**config.mk**
```make
export PLATFORM = asap7
export DESIGN_NAME = memory_layer_node_alloc_arb
export DESIGN_NICKNAME = d
export VERILOG_FILES = /design/src/rtl/memory_layer_node_alloc_arb.sv
export SDC_FILE = /design/constraint.sdc
export NUM_CORES = 1
export LEC_CHECK = 0
export BUFFER_PORTS_ARGS = -buffer_cell BUFx4_ASAP7_75t_R
export CAP_MARGIN = 5
export CORE_MARGIN = 2
export CORE_UTILIZATION = 35
export CORNER = TC
export DETAILED_ROUTE_END_ITERATION = 7
export PLACE_DENSITY = 0.57
export SKIP_CTS_REPAIR_TIMING = 1
export SLEW_MARGIN = 10
export SYNTH_ARGS = -nofsm -noshare
export SYNTH_HDL_FRONTEND = slang
export SYNTH_SLANG_ARGS = --single-unit
```
**constraint.sdc**
```tcl
# times in ps, capacitances in fF
create_clock -name clk -period 410 [get_ports clk]
set_input_delay 82 -clock clk [delete_from_list [all_inputs] [get_ports clk]]
set_output_delay 82 -clock clk [all_outputs]
set_load 0.5 [all_outputs]
```
**src/rtl/memory_layer_node_alloc_arb.sv**
```systemverilog
// ---------------------------------------------------------------------------
// memory_layer_node_alloc_arb
//
// Shared per-class node counter bank for the GAM memory layer. NUM_REQ
// learning lanes compete for it through a round-robin arbiter. A granted
// request reads the counter of its class and increments it, then returns
// the allocated node index. A class that has reached NODE_MAX is refused
// instead (ack_deny). A per-class clear and a combinational count query for
// the recall path are also provided.
//
// Ports:
//   clk            rising-edge clock
//   rst_n          asynchronous active-low reset
//   req            level request per requester, held until its ack
//   req_class      class per requester, slice [i*CLASS_W +: CLASS_W]
//   ack            one-hot, one-cycle completion pulse
//   ack_node_idx   allocated node index, valid with ack
//   ack_deny       class full and nothing allocated, valid with ack
//   clear_en       one-cycle pulse that zeroes counter clear_class
//   clear_class    class to clear
//   query_class    class to read
//   query_count    combinational count of query_class
//   busy           transaction in progress (FSM not idle)
//   deny_count     saturating count of denied grants
//                  (present only with GAM_NODE_DENY_CNT_EN defined)
//
// Optional feature macro: GAM_NODE_DENY_CNT_EN
// ---------------------------------------------------------------------------
module memory_layer_node_alloc_arb #(
    parameter int NUM_REQ   = 4,
    parameter int NUM_CLASS = 8,
    parameter int CLASS_W   = 3,
    parameter int NODE_W    = 8,
    parameter int NODE_MAX  = 255
) (
    input  logic                       clk,
    input  logic                       rst_n,
    input  logic [NUM_REQ-1:0]         req,
    input  logic [NUM_REQ*CLASS_W-1:0] req_class,
    output logic [NUM_REQ-1:0]         ack,
    output logic [NODE_W-1:0]          ack_node_idx,
    output logic                       ack_deny,
    input  logic                       clear_en,
    input  logic [CLASS_W-1:0]         clear_class,
    input  logic [CLASS_W-1:0]         query_class,
    output logic [NODE_W-1:0]          query_count,
    output logic                       busy
`ifdef GAM_NODE_DENY_CNT_EN
    ,
    output logic [15:0]                deny_count
`endif
);

    localparam int ID_W = (NUM_REQ > 1) ? $clog2(NUM_REQ) : 1;
    localparam logic [NODE_W-1:0] NODE_MAX_V = NODE_W'(NODE_MAX);

    localparam logic [1:0] ST_IDLE   = 2'd0;
    localparam logic [1:0] ST_UPDATE = 2'd1;
    localparam logic [1:0] ST_RESP   = 2'd2;

    logic [1:0]         state_r;
    logic [ID_W-1:0]    rr_r;
    logic [ID_W-1:0]    win_r;
    logic [CLASS_W-1:0] cls_r;
    logic [NODE_W-1:0]  idx_r;
    logic               deny_r;
    logic [NUM_REQ-1:0] ack_r;
    logic               clear_pend_r;
    logic [CLASS_W-1:0] clear_cls_r;
    logic [NODE_W-1:0]  count_r [NUM_CLASS];

    logic [ID_W-1:0]    win_s;
    logic [ID_W-1:0]    cand_s;
    logic               found_s;
    logic [ID_W-1:0]    rr_next_s;

    // Round-robin pick: first active requester at or after the rr pointer.
    always_comb begin
        win_s   = rr_r;
        cand_s  = rr_r;
        found_s = 1'b0;
        for (int k = 0; k < NUM_REQ; k++) begin
            cand_s  = ID_W'((int'(rr_r) + k) % NUM_REQ);
            win_s   = (!found_s && req[cand_s]) ? cand_s : win_s;
            found_s = found_s | req[cand_s];
        end
    end

    // Pointer moves one past the requester just served so it goes last next time.
    always_comb begin
        rr_next_s = (win_r == ID_W'(NUM_REQ - 1)) ? '0 : (win_r + ID_W'(1));
    end

    // Arbitration FSM, counter bank, deferred clear and response registers.
    always_ff @(posedge clk or negedge rst_n) begin
        if (!rst_n) begin
            state_r      <= ST_IDLE;
            rr_r         <= '0;
            win_r        <= '0;
            cls_r        <= '0;
            idx_r        <= '0;
            deny_r       <= 1'b0;
            ack_r        <= '0;
            clear_pend_r <= 1'b0;
            clear_cls_r  <= '0;
            for (int i = 0; i < NUM_CLASS; i++) begin
                count_r[i] <= '0;
            end
        end else begin
            case (state_r)
                ST_IDLE: begin
                    // A clear takes the whole idle cycle; a fresh pulse
                    // supersedes an older pending class (last one wins).
                    if (clear_en) begin
                        count_r[clear_class] <= '0;
                        clear_pend_r         <= 1'b0;
                    end else if (clear_pend_r) begin
                        count_r[clear_cls_r] <= '0;
                        clear_pend_r         <= 1'b0;
                    end else if (|req) begin
                        win_r   <= win_s;
                        cls_r   <= req_class[int'(win_s)*CLASS_W +: CLASS_W];
                        state_r <= ST_UPDATE;
                    end else begin
                        state_r <= ST_IDLE;
                    end
                end
                ST_UPDATE: begin
                    // Saturate instead of wrapping: a full class is refused.
                    if (count_r[cls_r] < NODE_MAX_V) begin
                        idx_r          <= count_r[cls_r];
                        count_r[cls_r] <= count_r[cls_r] + NODE_W'(1);
                        deny_r         <= 1'b0;
                    end else begin
                        idx_r          <= NODE_MAX_V;
                        deny_r         <= 1'b1;
                    end
                    ack_r   <= NUM_REQ'(1) << win_r;
                    state_r <= ST_RESP;
                    if (clear_en) begin
                        clear_pend_r <= 1'b1;
                        clear_cls_r  <= clear_class;
                    end else begin
                        clear_pend_r <= clear_pend_r;
                    end
                end
                ST_RESP: begin
                    ack_r   <= '0;
                    idx_r   <= '0;
                    deny_r  <= 1'b0;
                    rr_r    <= rr_next_s;
                    state_r <= ST_IDLE;
                    if (clear_en) begin
                        clear_pend_r <= 1'b1;
                        clear_cls_r  <= clear_class;
                    end else begin
                        clear_pend_r <= clear_pend_r;
                    end
                end
                default: begin
                    ack_r   <= '0;
                    idx_r   <= '0;
                    deny_r  <= 1'b0;
                    state_r <= ST_IDLE;
                end
            endcase
        end
    end

`ifdef GAM_NODE_DENY_CNT_EN
    logic [15:0] deny_cnt_r;

    // Saturating tally of denied grants; only rst_n clears it.
    always_ff @(posedge clk or negedge rst_n) begin
        if (!rst_n) begin
            deny_cnt_r <= 16'd0;
        end else if ((state_r == ST_RESP) && deny_r && (deny_cnt_r != 16'hFFFF)) begin
            deny_cnt_r <= deny_cnt_r + 16'd1;
        end else begin
            deny_cnt_r <= deny_cnt_r;
        end
    end

    assign deny_count = deny_cnt_r;
`endif

    assign ack          = ack_r;
    assign ack_node_idx = idx_r;
    assign ack_deny     = deny_r;
    assign busy         = (state_r != ST_IDLE);
    assign query_count  = count_r[query_class];

endmodule

```
**asap7_excerpts/config.mk**
```make
# From asap7/config.mk (excerpt)
# A value set with ?= is a default, which the design's own settings replace.
export DONT_USE_CELLS          = *x1p*_ASAP7* *xp*_ASAP7*
export DONT_USE_CELLS          += SDF* ICG*
export IO_PLACER_H             ?= M4
export IO_PLACER_V             ?= M5
export MIN_ROUTING_LAYER       ?= M2
export MIN_CLK_ROUTING_LAYER   ?= M4
export MAX_ROUTING_LAYER       ?= M7
```
**asap7_excerpts/tech.lef**
```lef
# From asap7/lef/asap7_tech_1x_201209.lef (excerpt)
LAYER M2
  TYPE ROUTING ;
  DIRECTION HORIZONTAL ;
  WIDTH 0.018 ;
  PITCH 0.045 0.036 ;
END M2
LAYER M3
  TYPE ROUTING ;
  DIRECTION VERTICAL ;
  PITCH 0.036 ;
  WIDTH 0.018 ;
END M3
LAYER M4
  TYPE ROUTING ;
  DIRECTION HORIZONTAL ;
  PITCH 0.048 ;
  WIDTH 0.024 ;
END M4
LAYER M5
  TYPE ROUTING ;
  DIRECTION VERTICAL ;
  PITCH 0.048 ;
  WIDTH 0.024 ;
END M5
LAYER M6
  TYPE ROUTING ;
  DIRECTION HORIZONTAL ;
  PITCH 0.064 ;
  WIDTH 0.032 ;
END M6
LAYER M7
  TYPE ROUTING ;
  DIRECTION VERTICAL ;
  PITCH 0.064 ;
  WIDTH 0.032 ;
  TYPE ROUTING ;
  DIRECTION VERTICAL ;
END M7
# From asap7/lef/asap7sc7p5t_28_R_1x_220121a.lef (excerpt)
SITE asap7sc7p5t
  CLASS CORE ;
  SIZE 0.054 BY 0.270 ;
END asap7sc7p5t
```
**asap7_excerpts/setRC.tcl**
```tcl
# From asap7/setRC.tcl (excerpt)
# Resistance in kohm and capacitance in fF, per um of wire. Final timing uses extracted values instead.
set_layer_rc -layer M2 -resistance 4.62311E-02 -capacitance 1.84542E-01
set_layer_rc -layer M3 -resistance 3.63251E-02 -capacitance 1.53955E-01
set_layer_rc -layer M4 -resistance 2.03083E-02 -capacitance 1.89434E-01
set_layer_rc -layer M5 -resistance 1.93005E-02 -capacitance 1.71593E-01
set_layer_rc -layer M6 -resistance 1.18619E-02 -capacitance 1.76146E-01
set_layer_rc -layer M7 -resistance 1.25311E-02 -capacitance 1.47030E-01
set_wire_rc -signal -resistance 3.23151E-02 -capacitance 1.73323E-01
set_wire_rc -clock -resistance 5.13971E-02 -capacitance 1.44549E-01
```
**asap7_excerpts/cells.lib**
```liberty
/* Excerpt of the cell library that the flow read, with its values unchanged. Cells: for some kinds
   of gate, the type with the most instances after synthesis (run 1). It also covers part of the
   worst setup path after layout (run 1). Some of that path's arcs have their delay table, with only
   the index points near the path's slews and loads. Of an arc's conditions, only those that set its
   delay on the path are kept. All files have the units and conditions of the first. Other cells,
   attributes and tables are omitted. */
/* asap7/lib/NLDM/asap7sc7p5t_AO_RVT_TT_nldm_211120.lib.gz */
library (asap7sc7p5t_AO_RVT_TT_nldm_211120) {
  delay_model : table_lookup;
  capacitive_load_unit (1,ff);
  leakage_power_unit : "1pW";
  time_unit : "1ps";
  voltage_unit : "1V";
  input_threshold_pct_fall : 50;
  input_threshold_pct_rise : 50;
  nom_temperature : 25;
  nom_voltage : 0.7;
  output_threshold_pct_fall : 50;
  output_threshold_pct_rise : 50;
  slew_lower_threshold_pct_fall : 10;
  slew_lower_threshold_pct_rise : 10;
  slew_upper_threshold_pct_fall : 90;
  slew_upper_threshold_pct_rise : 90;
  operating_conditions (PVT_0P7V_25C) {
    process : 1;
    temperature : 25;
    voltage : 0.7;
  }
  lu_table_template (delay_template_7x7_x1) {
    variable_1 : input_net_transition;
    variable_2 : total_output_net_capacitance;
  }
  cell (AO21x1_ASAP7_75t_R) {
    area : 0.08748;
    leakage_power () {
      value : 121.333;
    }
    pin (Y) {
      direction : output;
      function : "(A1 * A2) + (B)";
      max_capacitance : 46.08;
    }
    pin (A1) {
      direction : input;
      capacitance : 0.556025;
      rise_capacitance : 0.556025;
      fall_capacitance : 0.547479;
    }
    pin (A2) {
      direction : input;
      capacitance : 0.57002;
      rise_capacitance : 0.57002;
      fall_capacitance : 0.56961;
    }
    pin (B) {
      direction : input;
      capacitance : 0.570737;
      rise_capacitance : 0.56451;
      fall_capacitance : 0.570737;
    }
  }
  cell (AO221x2_ASAP7_75t_R) {
    area : 0.16038;
    pin (Y) {
      direction : output;
      function : "(A1 * A2) + (B1 * B2) + (C)";
      max_capacitance : 92.16;
      timing () {
        related_pin : "C";
        timing_sense : positive_unate;
        timing_type : combinational;
        when : "(A1 * !A2 * B1 * !B2)";
        cell_fall (delay_template_7x7_x1) {
          index_1 ("5, 10");
          index_2 ("1.44, 2.88");
          values ( \
            "35.9169, 40.0922", \
            "37.1842, 41.3602" \
          );
        }
      }
    }
    pin (A1) {
      direction : input;
      capacitance : 0.47135;
      rise_capacitance : 0.464397;
      fall_capacitance : 0.47135;
    }
    pin (A2) {
      direction : input;
      capacitance : 0.437134;
      rise_capacitance : 0.435145;
      fall_capacitance : 0.437134;
    }
    pin (B1) {
      direction : input;
      capacitance : 0.517559;
      rise_capacitance : 0.51737;
      fall_capacitance : 0.517559;
    }
    pin (B2) {
      direction : input;
      capacitance : 0.484716;
      rise_capacitance : 0.484716;
      fall_capacitance : 0.479205;
    }
    pin (C) {
      direction : input;
      capacitance : 0.481283;
      rise_capacitance : 0.474707;
      fall_capacitance : 0.481283;
    }
  }
}
/* asap7/lib/NLDM/asap7sc7p5t_INVBUF_RVT_TT_nldm_220122.lib.gz */
library (asap7sc7p5t_INVBUF_RVT_TT_nldm_211120) {
  lu_table_template (delay_template_7x7_x1) {
    variable_1 : input_net_transition;
    variable_2 : total_output_net_capacitance;
  }
  cell (BUFx3_ASAP7_75t_R) {
    area : 0.08748;
    pin (Y) {
      direction : output;
      function : "A";
      max_capacitance : 92.16;
      timing () {
        related_pin : "A";
        timing_sense : positive_unate;
        timing_type : combinational;
        cell_fall (delay_template_7x7_x1) {
          index_1 ("10, 20");
          index_2 ("5.76, 11.52");
          values ( \
            "24.3236, 30.9962", \
            "27.9728, 34.4761" \
          );
        }
      }
    }
    pin (A) {
      direction : input;
      capacitance : 0.62959;
      rise_capacitance : 0.62959;
      fall_capacitance : 0.629566;
    }
  }
  cell (INVx1_ASAP7_75t_R) {
    area : 0.04374;
    leakage_power () {
      value : 51.1588;
    }
    pin (Y) {
      direction : output;
      function : "!A";
      max_capacitance : 46.08;
    }
    pin (A) {
      direction : input;
      capacitance : 0.619928;
      rise_capacitance : 0.619928;
      fall_capacitance : 0.619647;
    }
  }
  cell (INVx3_ASAP7_75t_R) {
    area : 0.0729;
    pin (Y) {
      direction : output;
      function : "!A";
      max_capacitance : 92.16;
      timing () {
        related_pin : "A";
        timing_sense : negative_unate;
        timing_type : combinational;
        cell_fall (delay_template_7x7_x1) {
          index_1 ("40, 80");
          index_2 ("11.52, 23.04");
          values ( \
            "28.1584, 40.9919", \
            "38.0251, 54.6368" \
          );
        }
      }
    }
    pin (A) {
      direction : input;
      capacitance : 1.76686;
      rise_capacitance : 1.76574;
      fall_capacitance : 1.76686;
    }
  }
}
/* asap7/lib/NLDM/asap7sc7p5t_OA_RVT_TT_nldm_211120.lib.gz */
library (asap7sc7p5t_OA_RVT_TT_nldm_211120) {
  lu_table_template (delay_template_7x7_x1) {
    variable_1 : input_net_transition;
    variable_2 : total_output_net_capacitance;
  }
  cell (OA211x2_ASAP7_75t_R) {
    area : 0.11664;
    pin (Y) {
      direction : output;
      function : "(A1 * B * C) + (A2 * B * C)";
      max_capacitance : 92.16;
      timing () {
        related_pin : "C";
        timing_sense : positive_unate;
        timing_type : combinational;
        when : "(A1 * A2 * B)";
        cell_fall (delay_template_7x7_x1) {
          index_1 ("40, 80, 160");
          index_2 ("1.44, 2.88, 5.76");
          values ( \
            "49.774, 53.8421, 60.2916", \
            "64.0913, 68.2256, 74.6866", \
            "86.499, 91.0953, 98.195" \
          );
        }
      }
    }
    pin (A1) {
      direction : input;
      capacitance : 0.488092;
      rise_capacitance : 0.483123;
      fall_capacitance : 0.488092;
    }
    pin (A2) {
      direction : input;
      capacitance : 0.516908;
      rise_capacitance : 0.516651;
      fall_capacitance : 0.516908;
    }
    pin (B) {
      direction : input;
      capacitance : 0.393812;
      rise_capacitance : 0.393812;
      fall_capacitance : 0.387549;
    }
    pin (C) {
      direction : input;
      capacitance : 0.404454;
      rise_capacitance : 0.404454;
      fall_capacitance : 0.395856;
    }
  }
  cell (OAI22x1_ASAP7_75t_R) {
    area : 0.1458;
    leakage_power () {
      value : 175.944;
    }
    pin (Y) {
      direction : output;
      function : "(!A1 * !A2) + (!B1 * !B2)";
      max_capacitance : 46.08;
    }
    pin (A1) {
      direction : input;
      capacitance : 1.07027;
      rise_capacitance : 1.05422;
      fall_capacitance : 1.07027;
    }
    pin (A2) {
      direction : input;
      capacitance : 1.2082;
      rise_capacitance : 1.2082;
      fall_capacitance : 1.20629;
    }
    pin (B1) {
      direction : input;
      capacitance : 0.978748;
      rise_capacitance : 0.977069;
      fall_capacitance : 0.978748;
    }
    pin (B2) {
      direction : input;
      capacitance : 1.12179;
      rise_capacitance : 1.12179;
      fall_capacitance : 1.1063;
    }
  }
}
/* asap7/lib/NLDM/asap7sc7p5t_SEQ_RVT_TT_nldm_220123.lib */
library (asap7sc7p5t_SEQ_RVT_TT_nldm_220123) {
  lu_table_template (delay_template_7x7) {
    variable_1 : input_net_transition;
    variable_2 : total_output_net_capacitance;
  }
  cell (DFFASRHQNx1_ASAP7_75t_R) {
    area : 0.37908;
    leakage_power () {
      value : 288.555;
    }
    pin (QN) {
      direction : output;
      function : "IQN";
      max_capacitance : 46.08;
      timing () {
        related_pin : "CLK";
        timing_sense : non_unate;
        timing_type : rising_edge;
        cell_rise (delay_template_7x7) {
          index_1 ("20, 40");
          index_2 ("1.44, 2.88, 5.76, 11.52");
          values ( \
            "61.5683, 70.0939, 84.197, 108.496", \
            "67.1315, 75.668, 89.7751, 114.05" \
          );
        }
      }
    }
    pin (CLK) {
      direction : input;
      capacitance : 0.462899;
      rise_capacitance : 0.462899;
      fall_capacitance : 0.461096;
    }
    pin (D) {
      direction : input;
      capacitance : 0.561679;
      rise_capacitance : 0.561679;
      fall_capacitance : 0.558755;
    }
    pin (RESETN) {
      direction : input;
      capacitance : 0.73979;
      rise_capacitance : 0.73979;
      fall_capacitance : 0.737324;
    }
    pin (SETN) {
      direction : input;
      capacitance : 1.07945;
      rise_capacitance : 1.07724;
      fall_capacitance : 1.07945;
    }
    ff (IQN,IQNN) {
      clear : "!SETN";
      clocked_on : "CLK";
      next_state : "!D";
      preset : "!RESETN";
    }
  }
}
/* asap7/lib/NLDM/asap7sc7p5t_SIMPLE_RVT_TT_nldm_211120.lib.gz */
library (asap7sc7p5t_SIMPLE_RVT_TT_nldm_211120) {
  lu_table_template (delay_template_7x7_x1) {
    variable_1 : input_net_transition;
    variable_2 : total_output_net_capacitance;
  }
  cell (AND3x4_ASAP7_75t_R) {
    area : 0.20412;
    pin (Y) {
      direction : output;
      function : "(A * B * C)";
      max_capacitance : 184.32;
      timing () {
        related_pin : "C";
        timing_sense : positive_unate;
        timing_type : combinational;
        cell_fall (delay_template_7x7_x1) {
          index_1 ("10, 20");
          index_2 ("2.88, 5.76, 11.52, 23.04");
          values ( \
            "29.1623, 32.6769, 38.4509, 48.5682", \
            "32.6941, 36.2217, 41.9898, 52.1291" \
          );
        }
      }
    }
    pin (A) {
      direction : input;
      capacitance : 0.994911;
      rise_capacitance : 0.993495;
      fall_capacitance : 0.994911;
    }
    pin (B) {
      direction : input;
      capacitance : 0.952843;
      rise_capacitance : 0.952843;
      fall_capacitance : 0.916372;
    }
    pin (C) {
      direction : input;
      capacitance : 0.984791;
      rise_capacitance : 0.984791;
      fall_capacitance : 0.947261;
    }
  }
  cell (NAND2x1_ASAP7_75t_R) {
    area : 0.08748;
    leakage_power () {
      value : 91.2355;
    }
    pin (Y) {
      direction : output;
      function : "(!A) + (!B)";
      max_capacitance : 46.08;
    }
    pin (A) {
      direction : input;
      capacitance : 0.990183;
      rise_capacitance : 0.990183;
      fall_capacitance : 0.953971;
    }
    pin (B) {
      direction : input;
      capacitance : 0.990331;
      rise_capacitance : 0.988843;
      fall_capacitance : 0.990331;
    }
  }
  cell (OR4x1_ASAP7_75t_R) {
    area : 0.10206;
    pin (Y) {
      direction : output;
      function : "(A) + (B) + (C) + (D)";
      max_capacitance : 46.08;
      timing () {
        related_pin : "D";
        timing_sense : positive_unate;
        timing_type : combinational;
        cell_fall (delay_template_7x7_x1) {
          index_1 ("10, 20, 40");
          index_2 ("0.72, 1.44");
          values ( \
            "37.6846, 41.7428", \
            "39.549, 43.6281", \
            "42.9612, 47.0284" \
          );
        }
      }
    }
    pin (A) {
      direction : input;
      capacitance : 0.596175;
      rise_capacitance : 0.596175;
      fall_capacitance : 0.592498;
    }
    pin (B) {
      direction : input;
      capacitance : 0.551855;
      rise_capacitance : 0.541074;
      fall_capacitance : 0.551855;
    }
    pin (C) {
      direction : input;
      capacitance : 0.547777;
      rise_capacitance : 0.537029;
      fall_capacitance : 0.547777;
    }
    pin (D) {
      direction : input;
      capacitance : 0.567232;
      rise_capacitance : 0.554792;
      fall_capacitance : 0.567232;
    }
  }
}
```
Word level (Yosys, flattened, before mapping)
Cells that the tools add are included.
{"block": "word_totals", "elab_cells": 117, "output_inout_bits": 22, "in_bits": 25, "register_bits": 90}
{"block": "classes", "n_eq_ne": 8, "muxes": 40, "shifts": 2, "n_reduce_logical": 20, "bitwise": 12, "order_cmp": 12, "mul": 1, "n_addsub": 5}
{"op": "$mux 64", "count": 3}
{"op": "$and 64x64->64", "count": 2}
{"op": "$not 64->64", "count": 2}
{"op": "$pmux 64 s2", "count": 1}
{"op": "$demux 8 s3", "count": 3}
{"op": "$bwmux 64", "count": 1}
{"op": "$mux 8", "count": 8}
{"op": "$bmux 8 s3", "count": 2}
{"op": "$ge 4x4->1 const B", "count": 4}
{"op": "$not 3->4", "count": 4}
{"op": "$pmux 8 s2", "count": 1}
{"op": "$lt 2x3->1 const B", "count": 4}
{"op": "$lt 4x1->1 const B", "count": 3}
{"op": "$mux 2", "count": 6}
{"op": "$shiftx 12x5->3", "count": 1}
{"op": "$add 8x1->8 const B", "count": 1}
{"op": "$bmux 1 s2", "count": 4}
{"op": "$lt 8x8->1 const B", "count": 1}
{"op": "$pmux 4 s2", "count": 1}
{"op": "$mux 1", "count": 7}
{"op": "$logic_and 1x1->1", "count": 6}
{"op": "$ne 2x2->1 const B", "count": 3}
{"op": "$reduce_and 2->1", "count": 3}
{"op": "$reduce_bool 2->1", "count": 3}
{"op": "18 further kinds", "count": 26}

Logic depth before layout (Yosys ltp)
Gate-level depths: netlist (run 1).
{"block": "logic_depth", "depth_word": 10, "depth_mapped": 12, "ltp_nobuf": 8}

Worst setup path before layout (run 1)
OpenSTA, ideal clock, no wires.
{"block": "synth_path", "kind": "reg2reg", "start": "register cls_r[0]", "end": "register count_r[10] (netlist name)", "path_stages_with_launch": 12, "period_less_slack_ps": 386.6, "arrival_ps": 359.7, "setup_ps": 26.8, "path_buffers": 3, "required_time_ps": 383.2, "slack_ps": 23.4, "path_cell_list": "DFFASRHQNx1 > BUFx4f > AND2x2 > AO21x1 > OA22x2 > NAND2x1 > AND4x1 > BUFx3 > AND3x4 > BUFx6f > OAI21x1 > OAI22x1"}
{"block": "synth_via", "elab_chain_len": 8, "word_cells_on_any_way": 16, "cone_classes": "add/sub: 1; order compare: 3; eq/ne: 1; mux: 8; bitwise: 1; reduce/logical: 2"}
{"item": "from (decl)", "line_no": "64", "source": "logic [CLASS_W-1:0] cls_r;"}
{"item": "from (signal assigned)", "line_no": "122", "source": "cls_r <= req_class[int'(win_s)*CLASS_W +: CLASS_W];"}
{"item": "$not 3->4 (not written as such) (*)", "line_no": "130, 132"}
{"item": "$bmux 8 s3 (tied with other cells)", "line_no": "130, 132"}
{"item": "$mux 8 (not written as such) / $logic_and 1x1->1 (equally long branches)", "line_no": "130, 132"}
{"item": "$mux 8 (on tied branches)", "line_no": "130, 132"}
{"item": "$add 8x1->8 / $demux 8 s3 (equally long branches)", "line_no": "132", "source": "count_r[cls_r] <= count_r[cls_r] + NODE_W'(1);"}
{"item": "$bwmux 64", "line_no": "132"}
{"item": "$mux 64", "line_no": "130", "source": "if (count_r[cls_r] < NODE_MAX_V) begin"}
{"item": "$pmux 64 s2", "line_no": "110", "source": "case (state_r)"}
{"item": "to (signal, indexed assignment)", "line_no": "132"}
{"item": "to (decl)", "line_no": "70", "source": "logic [NODE_W-1:0] count_r [NUM_CLASS];"}
Mark *: on every way between the ends. The rest lies on a longest branch, timed or not. The select of a mux whose other input is x is not followed.
A chain may end at the register's enable or synchronous reset.

Worst setup path after layout (run 1)
{"block": "layout_path", "start": "register cls_r[0]", "end": "register count_r[3] (netlist name)"}
The elaborated chain is that of the path after synthesis.

The excerpt's cells in the synthesized netlist (run 1)
{"cell_type": "DFFASRHQNx1", "count": 90, "area_um2": 34.117}
{"cell_type": "INVx1", "count": 69, "area_um2": 3.018}
{"cell_type": "OAI22x1", "count": 66, "area_um2": 9.623}
{"cell_type": "NAND2x1", "count": 52, "area_um2": 4.549}
{"cell_type": "AO21x1", "count": 46, "area_um2": 4.024}
{"cell_type": "OA211x2", "count": 33, "area_um2": 3.849}
{"cell_type": "OR4x1", "count": 11, "area_um2": 1.123}
{"cell_type": "BUFx3", "count": 3, "area_um2": 0.262}
{"cell_type": "INVx3", "count": 2, "area_um2": 0.146}
{"cell_type": "AND3x4", "count": 1, "area_um2": 0.204}
{"cell_type": "AO221x2", "count": 1, "area_um2": 0.160}
{"cell_type": "types not in the excerpt (24)", "count": 227, "area_um2": 23.255}
{"cell_type": "all cells", "count": 601, "area_um2": 84.331}

Cell delays on the worst setup path of the routed design (run 1)
Extracted parasitics: loads include the wires, and delays are computed at the effective capacitance, not at the whole load.
{"block": "layout_path_start", "kind": "reg2reg", "launch_clk_at_ps": 65.1}
{"cell_type": "DFFASRHQNx1", "arc": "CLK->QN", "edges": "rise->rise", "wire_delay_in_ps": 0.0, "input_transition_ps": 25.9, "fanout": 3, "load_cap_fF": 3.69, "cell_delay_ps": 75.6, "out_arrival_ps": 140.7}
{"cell_type": "INVx3", "arc": "A->Y", "edges": "rise->fall", "wire_delay_in_ps": 0.1, "input_transition_ps": 47.1, "fanout": 27, "load_cap_fF": 20.52, "cell_delay_ps": 39.1, "out_arrival_ps": 179.9}
{"cell_type": "OA211x2", "arc": "C->Y", "edges": "fall->fall", "wire_delay_in_ps": 1.3, "input_transition_ps": 58.5, "fanout": 1, "load_cap_fF": 0.83, "cell_delay_ps": 54.6, "out_arrival_ps": 235.9}
{"cell_type": "OA21x2", "arc": "A2->Y", "edges": "fall->fall", "wire_delay_in_ps": 0.1, "input_transition_ps": 13.9, "fanout": 1, "load_cap_fF": 0.55, "cell_delay_ps": 24.2, "out_arrival_ps": 260.1}
{"cell_type": "AO221x2", "arc": "C->Y", "edges": "fall->fall", "wire_delay_in_ps": 0.0, "input_transition_ps": 8.3, "fanout": 2, "load_cap_fF": 1.41, "cell_delay_ps": 36.6, "out_arrival_ps": 296.8}
{"cell_type": "AND3x2", "arc": "B->Y", "edges": "fall->fall", "wire_delay_in_ps": 0.1, "input_transition_ps": 14.2, "fanout": 3, "load_cap_fF": 2.86, "cell_delay_ps": 23.1, "out_arrival_ps": 320.0}
{"cell_type": "AND3x4", "arc": "C->Y", "edges": "fall->fall", "wire_delay_in_ps": 0.2, "input_transition_ps": 14.1, "fanout": 13, "load_cap_fF": 10.71, "cell_delay_ps": 38.3, "out_arrival_ps": 358.5}
{"cell_type": "OR4x1", "arc": "D->Y", "edges": "fall->fall", "wire_delay_in_ps": 1.0, "input_transition_ps": 27.2, "fanout": 1, "load_cap_fF": 0.75, "cell_delay_ps": 40.9, "out_arrival_ps": 400.3}
{"cell_type": "BUFx3", "arc": "A->Y", "edges": "fall->fall", "wire_delay_in_ps": 0.1, "input_transition_ps": 14.0, "fanout": 8, "load_cap_fF": 10.15, "cell_delay_ps": 29.6, "out_arrival_ps": 430.0}
{"cell_type": "OAI22x1", "arc": "B2->Y", "edges": "fall->rise", "wire_delay_in_ps": 2.4, "input_transition_ps": 30.5, "fanout": 1, "load_cap_fF": 0.80, "cell_delay_ps": 19.9, "out_arrival_ps": 452.3}
{"block": "layout_path_end", "arrival_ps": 452.4, "required_time_ps": 456.9, "slack_ps": 4.4}

==> metrics.md, run 1 <==
| Metric | Value |
|---|---|
| Initial Util | between 30 and 40% |
| Part of the power in registers | between 30% and 40% |
| Vias in the first global route | 5567 |
| Yosys reg bits | 90 |
| Most frequent cells in the layout | DFFASRHQNx1, TIEHIx1, INVx1, OAI22x1, BUFx4 |
| Share of layout cells above drive strength 1 | 29.55% |
| Worst hold path type | in2async |
| Final nets | 752 |
| N_diodes | 0 |
| Clock tree buffer depth | 2 |
| Setup Skew | 4.713 ps |
| Core area | roughly 230 µm² |
| Synth Flop Type | DFFASRHQNx1 |
| Inserted Clock Buffers | 9 |
| Worst r2r src | cls_r[0] |
| Worst slew margin | 62.52% |
| Area growth, synth to finish | 14.61% |
| Asr flop ratio synth | 100.0% |
| Net Switching | 0.6990 mW |
| Status | complete, no violations |
| Sink Count | 90 |
| M4 wire length | between 150 and 200 µm |
| DR iter-0 viols | 166 |
| I/O Buffers | 46 |
| Worst Setup SP | cls_r[0] |
| Switch share | between 40 and 50% |
| Worst-skew pair later-pin latency | 67 ps |
| Synth cell types | 35 |
| Max Clk Rate | 2466 MHz |
| Min Hold Slack | 29.09 ps |
| Syn avg cell area | 0.1403 µm² |
| Routability Congestion | slightly below 0.6 |
| First-pass GRT wire length | 3.153 mm |
| Yosys Warn Count | 1 |
| M3 WL | 1.082 mm |
| Crit path kind | reg2reg |
| Syn Std Cell Area | around 84 µm² |
| Critical path launch point type | register |
| Critical Path RT | between 400 and 500 ps |
| Die span in x | ~20 µm |
| Total chip power | ~1.5 mW |
| Clock Power Share | 10.1% |
| Largest net degree at the start of global routing | 91 |
| Fin util | roughly two fifths |
| Die Area | 381.1 µm² |
| Clk root buf | BUFx4 |
| Average wire per standard cell | roughly 2.5 µm |
| Mapped Cells | 601 |
| Comb pwr share | 57.2% |
| WP data arrival | 452 ps |
| Final setup fails | 0 |
| Clock transition at the registers of the reported paths | 27 ps |
| Min Tclk post-route | 405.6 ps |
| Critical Path Fanout Max | 27 |
| DR vias/cell | 7.529 |
| Wl on M2 | 801 µm |
| Sequential share of the synthesized area | 40.46% |
| Final slew viol count | 0 |
| Power per cell area | 15630 nW/µm² |
| RSZ-0062 raised after global routing | yes |
| Setup crit end kind | register |
| WL final | 2.104 mm |
| Tcrit/Tclk final | 98.92% |
| H-tree depth | 3 |
| Worst Setup Slack, final | 4.420 ps |
| Slew @ Worst Pin | 119.9 ps |
| Leakage | between 60 and 70 nW |
| Detail Placement HPWL | 1.572 mm |
| DR vias | between 6000 and 7000 |
| MaxCap Viol Count | 0 |
| Drt drc | 0 |
| GRT Overall Usage | roughly 6.5% |
| Fin. Hold Viols | 0 |
| Gr ovfl total | 0 |
| Antenna-violating nets left | 0 |
| Drt first pass iters | 6 |
| Rows | 56 |
| Die H | 19.52 µm |
| Peak VDD IR | ~0.0042 V |
| Pre-CTS setup slack | 7.368 ps |
| Internal power | just over 0.8 mW |
| # IOs | 47 |
| CTS tree | done |
[sequential cells by signal (all words and copies together), names as in the netlist]
name,flops
ack,4
ack_deny,1
ack_node_idx,8
clear_cls_r,3
clear_pend_r,1
cls_r,3
count_r,64
rr_r,2
state_r,2
win_r,2
[cell type report]
class | instances | area [µm²]
Clock inverter | 3 | 0.2916
Timing Repair Buffer | 74 | 7.961
Fill cell | 1134 | 136.9
Tie cell | 90 | 3.937
Multi-Input combinational cell | 391 | 42.57
Inverter | 71 | 3.164
Sequential cell | 90 | 34.12
Tap cell | 112 | 3.266
Clock buffer | 12 | 1.341
[cells in the mapped netlist (12+ instances only)]
cell,count,share of area (%)
OAI22x1,66,11
DFFASRHQNx1,90,40
BUFx2,32,2.8
BUFx6f,12,2.1
OR3x1,23,2.4
OA21x2,25,3.0
OA211x2,33,4.6
NOR2x1,16,1.7
INVx1,69,3.6
OR2x2,15,1.6
OAI21x1,15,2.1
AO21x1,46,4.8
AND2x2,29,3.0
NAND2x1,52,5.4
[layer usage]
layer | GRT usage, % | vias up | share of wire, %
M6 | 0 | 0 | 0
M3 | 13.64 | 338 | 51
M4 | 1.756 | 53 | 7.8
M7 | 0 | - | 0
M2 | 14.52 | 3684 | 38
M1 | - | 2272 | -
M5 | 1.554 | 0 | 2.7
[logic make-up (layout without fill, tap and decap cells)]
| logic type | Yosys count | after routing | synth area share (%) |
|---|---|---|---|
| AOI/OAI and AO/OA | 217 | 217 | 31.14 |
| xor gates and xnor gates | 6 | 6 | 1.141 |
| buffers and inverters | 119 | 160 | 9.042 |
| DFF | 90 | 90 | 40.46 |
| other | 1 | 90 | 0.05187 |
| and+or+nand+nor | 168 | 168 | 18.17 |
[power groups by stage]
stage                     Sequential [mW]  Combinational [mW]  Clock (mW)
after floorplan                     0.467               0.724           0
after global placement              0.500               0.845           0
after detailed placement            0.500               0.851           0
after CTS                           0.494               0.853       0.155
after global routing                0.502               0.900       0.163
final                               0.494               0.864       0.153
[critical path, cell delays in order (launching register included)]
cell	delay, ps
DFFASRHQNx1	76
INVx3	39
OA211x2	55
OA21x2	24
AO221x2	37
AND3x2	23
AND3x4	38
OR4x1	41
BUFx3	30
OAI22x1	20
[through the flow]
step	instance area, µm²	instances	setup TNS, ps
finish	96.65	843	0
global route	96.65	843	-33.78
CTS	95.60	838	0
detailed placement	93.97	823	0
global placement	93.97	823	0
floorplan	88.22	690	0
[path summary, 6_finish.rpt]
check,to,slack [ps],cells after the start
min reg2reg,count_r[15],57,1
min,count_r[17],29,1
max,count_r[3],4,9
max reg2reg,count_r[3],4,9
min in group clk,clear_cls_r[2],45,2
max in group asynchronous,count_r[22],262,2
Power figures use the tool's default switching activity.
==> inputs of run 2 (changes only) <==
CORE_UTILIZATION = 48   (was 35)
PLACE_DENSITY = 0.72   (was 0.57)
==> metrics.md, run 2 (synthesized netlist as in run 1, its figures left out) <==
| Metric | Value |
|---|---|
| Status | complete, no violations |
| Tcrit/Tclk final | 98.24% (-0.69 points) |
| Largest net degree at the start of global routing | 91 (unchanged) |
| Non-Filler Instances | 834 (-1.1%) |
| Post-Place Cells | 810 (-1.6%) |
| Drt drc | 0 (unchanged) |
| Pre-CTS setup slack | 11.59 ps (+4.224 ps) |
| Final nets | 758 (+0.80%) |
| Clock Power Share | 10.5% (+0.4 points) |
| Net Switching | 0.6951 mW (-0.56%) |
| Critical Path RT | 456 ps (about the same) |
| Die Area | 297.7 µm² (-22%) |
| Clk root buf | BUFx4 |
| Average wire per standard cell | 2.402 µm (-3.8%) |
| Fin. Hold Viols | 0 (unchanged) |
| Min Tclk post-route | 402.8 ps (-2.810 ps) |
| Antenna-violating nets left | 0 (unchanged) |
| Vias in the first global route | 5694 (+2.3%) |
| Min Hold Slack | 44.89 ps (+15.80 ps) |
| Routability Congestion | 0.6365 (+8.4%) |
| Fillcell total | 880 (-22%) |
| Worst hold path type | in2reg |
| Max reg flops | 64 (unchanged) |
| Critical path launch point type | register |
| Part of the power in registers | 32.2% (-0.5 points) |
| Critical Path Fanout Max | 21 (-22%) |
| Crit path kind | reg2reg |
| Peak VDD IR | 0.004936 V (+19%) |
| Clock transition at the registers of the reported paths | 27 ps (about the same) |
| Final setup fails | 0 (unchanged) |
| Gr ovfl total | 0 (unchanged) |
| Area growth, synth to finish | 14.68% (about the same) |
| Drt first pass iters | 4 (-2) |
| Rows | 48 (-14%) |
| Worst Setup Slack, final | 7.230 ps (+2.810 ps) |
| GRT Overall Usage | 8.001% (+1.5 points) |
| First-pass GRT wire length | 3.062 mm (-2.9%) |
| Reg2reg path depth | 9 (unchanged) |
| M3 WL | 1.025 mm (-5.3%) |
| Share of layout cells above drive strength 1 | 29.95% (+0.40 points) |
| Worst-skew pair later-pin latency | 67 ps (about the same) |
| Power per cell area | 15790 nW/µm² (+1.0%) |
| Switch share | 45.51% (-0.75 points) |
| RSZ-0062 raised after global routing | yes |
| Setup crit end kind | register |
| DR vias | 6341 (-0.095%) |
| Cell area after layout | 96.71 µm² (about the same) |
| Detail Placement HPWL | 1.478 mm (-6.0%) |
| CTS tree | done |
| DR vias/cell | 7.603 (+0.98%) |
| Core area | 170.8 µm² (-27%) |
| MaxCap Viol Count | 0 (unchanged) |
| # IOs | 47 (unchanged) |
| Die span in x | 17.25 µm (-12%) |
| Internal power | 0.8322 mW (+2.5%) |
| WHS Path Cells | 2 |
| Fin util | 56.63% (+15 points) |
| DR iter-0 viols | 179 (+7.8%) |
| WP data arrival | 448 ps (-4 ps) |
| Inserted Clock Buffers | 9 (unchanged) |
| Clock tree buffer depth | 2 (unchanged) |
| Most frequent cells in the layout | DFFASRHQNx1, TIEHIx1, INVx1, OAI22x1, BUFx4 |
| Placed cell areas | 93.94 µm² (about the same) |
| H-tree depth | 3 (unchanged) |
| Slew @ Worst Pin | 230.0 ps (+110.0 ps) |
| Final slew viol count | 0 (unchanged) |
| Wl on M2 | 686 µm (-14%) |
| Sink Count | 90 (unchanged) |
| Worst slew margin | 28.14% (-34 points) |
| I/O Buffers | 46 (unchanged) |
| Max Clk Rate | 2483 MHz (+0.70%) |
| Setup Skew | 5.053 ps (+0.3398 ps) |
| Comb pwr share | 57.3% (about the same) |
| WL final | 2.003 mm (-4.8%) |
| Initial Util | 49.39% (+13 points) |
| Die H | 17.25 µm (-12%) |
| Leakage | 69.65 nW (+1.9%) |
| N_diodes | 0 (unchanged) |
| M4 wire length | 224 µm (+37%) |
| Top reg by flops | count_r |
==> run 2: area by class of cell <==
| class | instances | area [µm²] | area share (%) |
|---|---|---|---|
| Multi-Input combinational cell | 391 | 42.54 | 43.99 |
| Clock buffer | 13 | 1.516 | 1.568 |
| Tap cell | 96 | 2.799 | 2.895 |
| Clock inverter | 3 | 0.2624 | 0.2714 |
| Tie cell | 90 | 3.937 | 4.071 |
| Timing Repair Buffer | 80 | 8.369 | 8.654 |
| Sequential cell | 90 | 34.12 | 35.28 |
| Inverter | 71 | 3.164 | 3.272 |
==> run 2: worst max-delay path, cell delays in order (launching register included) <==
cell and delay (ps):
DFFASRHQNx1 79, BUFx6f 34, AND2x2 26, AO21x1 25
OA22x2 27, NAND2x1 17, AND4x1 51, AND3x1 35
XNOR2x2 57, OAI22x1 22
==> run 2: power by group through the flow <==
| stage | logic (mW) | clock network (mW) | registers [mW] |
|---|---|---|---|
| floorplan | 0.724 | 0 | 0.467 |
| global placement | 0.846 | 0 | 0.496 |
| detailed placement | 0.856 | 0 | 0.498 |
| CTS | 0.857 | 0.160 | 0.491 |
| global route | 0.909 | 0.169 | 0.499 |
| finish | 0.875 | 0.160 | 0.492 |
==> run 2: per-layer routing <==
layer | vias up | GRT usage, % | share of wire [%]
M4 | 69 | 2.243 | 11
M7 | - | 0.1895 | 0.25
M2 | 3525 | 17.25 | 34
M1 | 2285 | - | -
M3 | 458 | 16.68 | 51
M5 | 2 | 2.486 | 3.1
M6 | 2 | 0 | 0
==> run 2: stage by stage <==
step | total power, mW | TNS (ps)
global placement | 1.343 | 0
global route | 1.577 | -2.822
CTS | 1.508 | 0
detailed placement | 1.353 | 0
finish | 1.527 | 0
floorplan | 1.192 | 0
==> run 2: worst paths after layout <==
| kind | start | end | slack (ps) |
|---|---|---|---|
| max | cls_r[0] | count_r[14] | 7 |
| min | clear_class[2] | clear_cls_r[2] | 45 |
| max reg2reg | cls_r[0] | count_r[14] | 7 |
| min reg2reg | count_r[63] | count_r[63] | 57 |
| max in group asynchronous | rst_n | ack_node_idx[7] | 303 |
| min in group asynchronous | rst_n | count_r[27] | 48 |
==> inputs of run 3 (changes only) <==
CAP_MARGIN = 0   (was 5)
CORE_UTILIZATION = 54   (was 48)
PLACE_DENSITY = 0.79   (was 0.72)
==> metrics.md, run 3 (synthesized netlist as in run 1, its figures left out) <==
| Metric | Value |
|---|---|
| Status | complete, no violations |
| Antenna-violating nets left | 0 (unchanged) |
| Clk root buf | BUFx4 |
| DR vias/cell | 7.720 (+1.5%) |
| Sink Count | 90 (unchanged) |
| Crit path kind | reg2reg |
| H-tree depth | 3 (unchanged) |
| RSZ-0062 raised after global routing | no |
| Crit-path cells | BUFx10, AND2x2, AO21x1, OA22x2, NAND2x2, AND4x1, AND3x4, OAI21x1, OAI22x1 |
| Final nets | 750 (-1.1%) |
| Gr ovfl total | 0 (unchanged) |
| Die Area | 272.1 µm² (-8.6%) |
| First-pass GRT wire length | 3.005 mm (-1.9%) |
| DR vias | 6315 (-0.41%) |
| # IOs | 47 (unchanged) |
| Critical Path Fanout Max | 31 (+48%) |
| Slew @ Worst Pin | 260.3 ps (+30.34 ps) |
| Setup crit end kind | register |
| Clock tree buffer depth | 2 (unchanged) |
| Largest net degree at the start of global routing | 91 (unchanged) |
| CTS tree | done |
| DR iter-0 viols | 178 (-0.56%) |
| Max reg flops | 64 (unchanged) |
| Power per cell area | 15780 nW/µm² (about the same) |
| Setup Skew | 5.021 ps (-0.03183 ps) |
| Detail Placement HPWL | 1.445 mm (-2.3%) |
| Fillcell total | 762 (-13%) |
| GRT Overall Usage | 8.743% (+0.74 points) |
| Share of layout cells above drive strength 1 | 29.12% (-0.82 points) |
| Critical Path RT | 456 ps (about the same) |
| Worst hold path type | in2async |
| Wl on M2 | 644 µm (-6.1%) |
| CP max stage cell | DFFASRHQNx1 |
| M4 wire length | 236 µm (+5.4%) |
| Placed cell areas | 93.50 µm² (-0.47%) |
| Largest delay share family, worst path | simple AND/OR/NAND/NOR gates |
| Most frequent cells in the layout | DFFASRHQNx1, TIEHIx1, INVx1, OAI22x1, BUFx4 |
| Clock transition at the registers of the reported paths | 26 ps (about the same) |
| WP data arrival | 445 ps (-3 ps) |
| Die span in x | 16.50 µm (-4.4%) |
| WL final | 1.973 mm (-1.5%) |
| Fin. Hold Viols | 0 (unchanged) |
| Routability Congestion | 0.6357 (-0.13%) |
| Leakage | 67.60 nW (-2.9%) |
| Top reg by flops | count_r |
| I/O Buffers | 46 (unchanged) |
| Initial Util | 55.88% (+6.5 points) |
| Rows | 45 (-6.3%) |
| Die H | 16.50 µm (-4.4%) |
| Final setup fails | 0 (unchanged) |
| Critical path launch point type | register |
| Peak per-stage delay on the critical path | 74 ps (-5 ps) |
| Final slew viol count | 0 (unchanged) |
| MaxCap Viol Count | 0 (unchanged) |
| Vias in the first global route | 5584 (-1.9%) |
| Cell area after layout | 95.47 µm² (-1.3%) |
| Peak VDD IR | 0.005002 V (+1.3%) |
| Inserted Clock Buffers | 9 (unchanged) |
| Setup TNS | 0 ps (unchanged) |
| M3 WL | 1.038 mm (+1.3%) |
| Drt drc | 0 (unchanged) |
| Average wire per standard cell | 2.412 µm (+0.43%) |
| Core area | 150.9 µm² (-12%) |
| Min Tclk post-route | 399.8 ps (-3.002 ps) |
| Worst-skew pair later-pin latency | 66 ps (about the same) |
| Crit path buf inv count | 1 (unchanged) |
| N_diodes | 0 (unchanged) |
| Max Clk Rate | 2501 MHz (+0.75%) |
| Tcrit/Tclk final | 97.50% (-0.73 points) |
| Drt first pass iters | 4 (unchanged) |
| Worst slew margin | 18.65% (-9.5 points) |
| Area growth, synth to finish | 13.21% |
| Min Hold Slack | 39.13 ps (-5.756 ps) |
run 3: cell count changes in the layout (fill, tap and decap cells not counted), sizes merged:
cell,before,now
INV,74,73
BUF,93,84
run 3: layout make-up:
class,count,area (µm²),area share (%)
tie,90,3.937,4.123
clock inverter,2,0.1458,0.1527
multi-input combinational,391,42.56,44.58
timing repair buffer,72,7.552,7.911
sequential,90,34.12,35.74
inverter,71,3.164,3.314
clock buffer,12,1.371,1.436
tap,90,2.624,2.749
run 3: per-layer routing:
layer / up-vias / part of all wire, % / track usage [%]
M1: 2267 / - / -
M2: 3527 / 33 / 18.71
M3: 473 / 53 / 19.03
M4: 48 / 12 / 2.441
M5: 0 / 2.7 / 2.067
M6: 0 / 0 / 0
M7: - / 0 / 0
run 3: worst paths after layout:
check,from,to,slack (ps),depth (start not counted)
max,cls_r[0],count_r[47],10,9
min,rst_n,count_r[11],39,1
max reg2reg,cls_r[0],count_r[47],10,9
min reg2reg,count_r[62],count_r[62],57,1
max in group asynchronous,rst_n,clear_pend_r,294,1
min in group clk,clear_class[2],clear_cls_r[2],46,2
run 3: stage by stage:
stage	cells	total power [mW]	worst slack, ps	util [%]
after detailed placement	801	1.350	13.76	61.96
after global placement	801	1.338	19.25	61.96
after global routing	818	1.552	1.102	63.27
after floorplan	690	1.192	23.43	-
final	818	1.507	10.23	63.27
after CTS	815	1.491	8.415	62.97
run 3: where the power goes:
part | internal (mW) | switching, mW
registers | 0.367 | 0.124
logic | 0.387 | 0.481
clock network | 0.0623 | 0.0841
total | 0.817 | 0.690
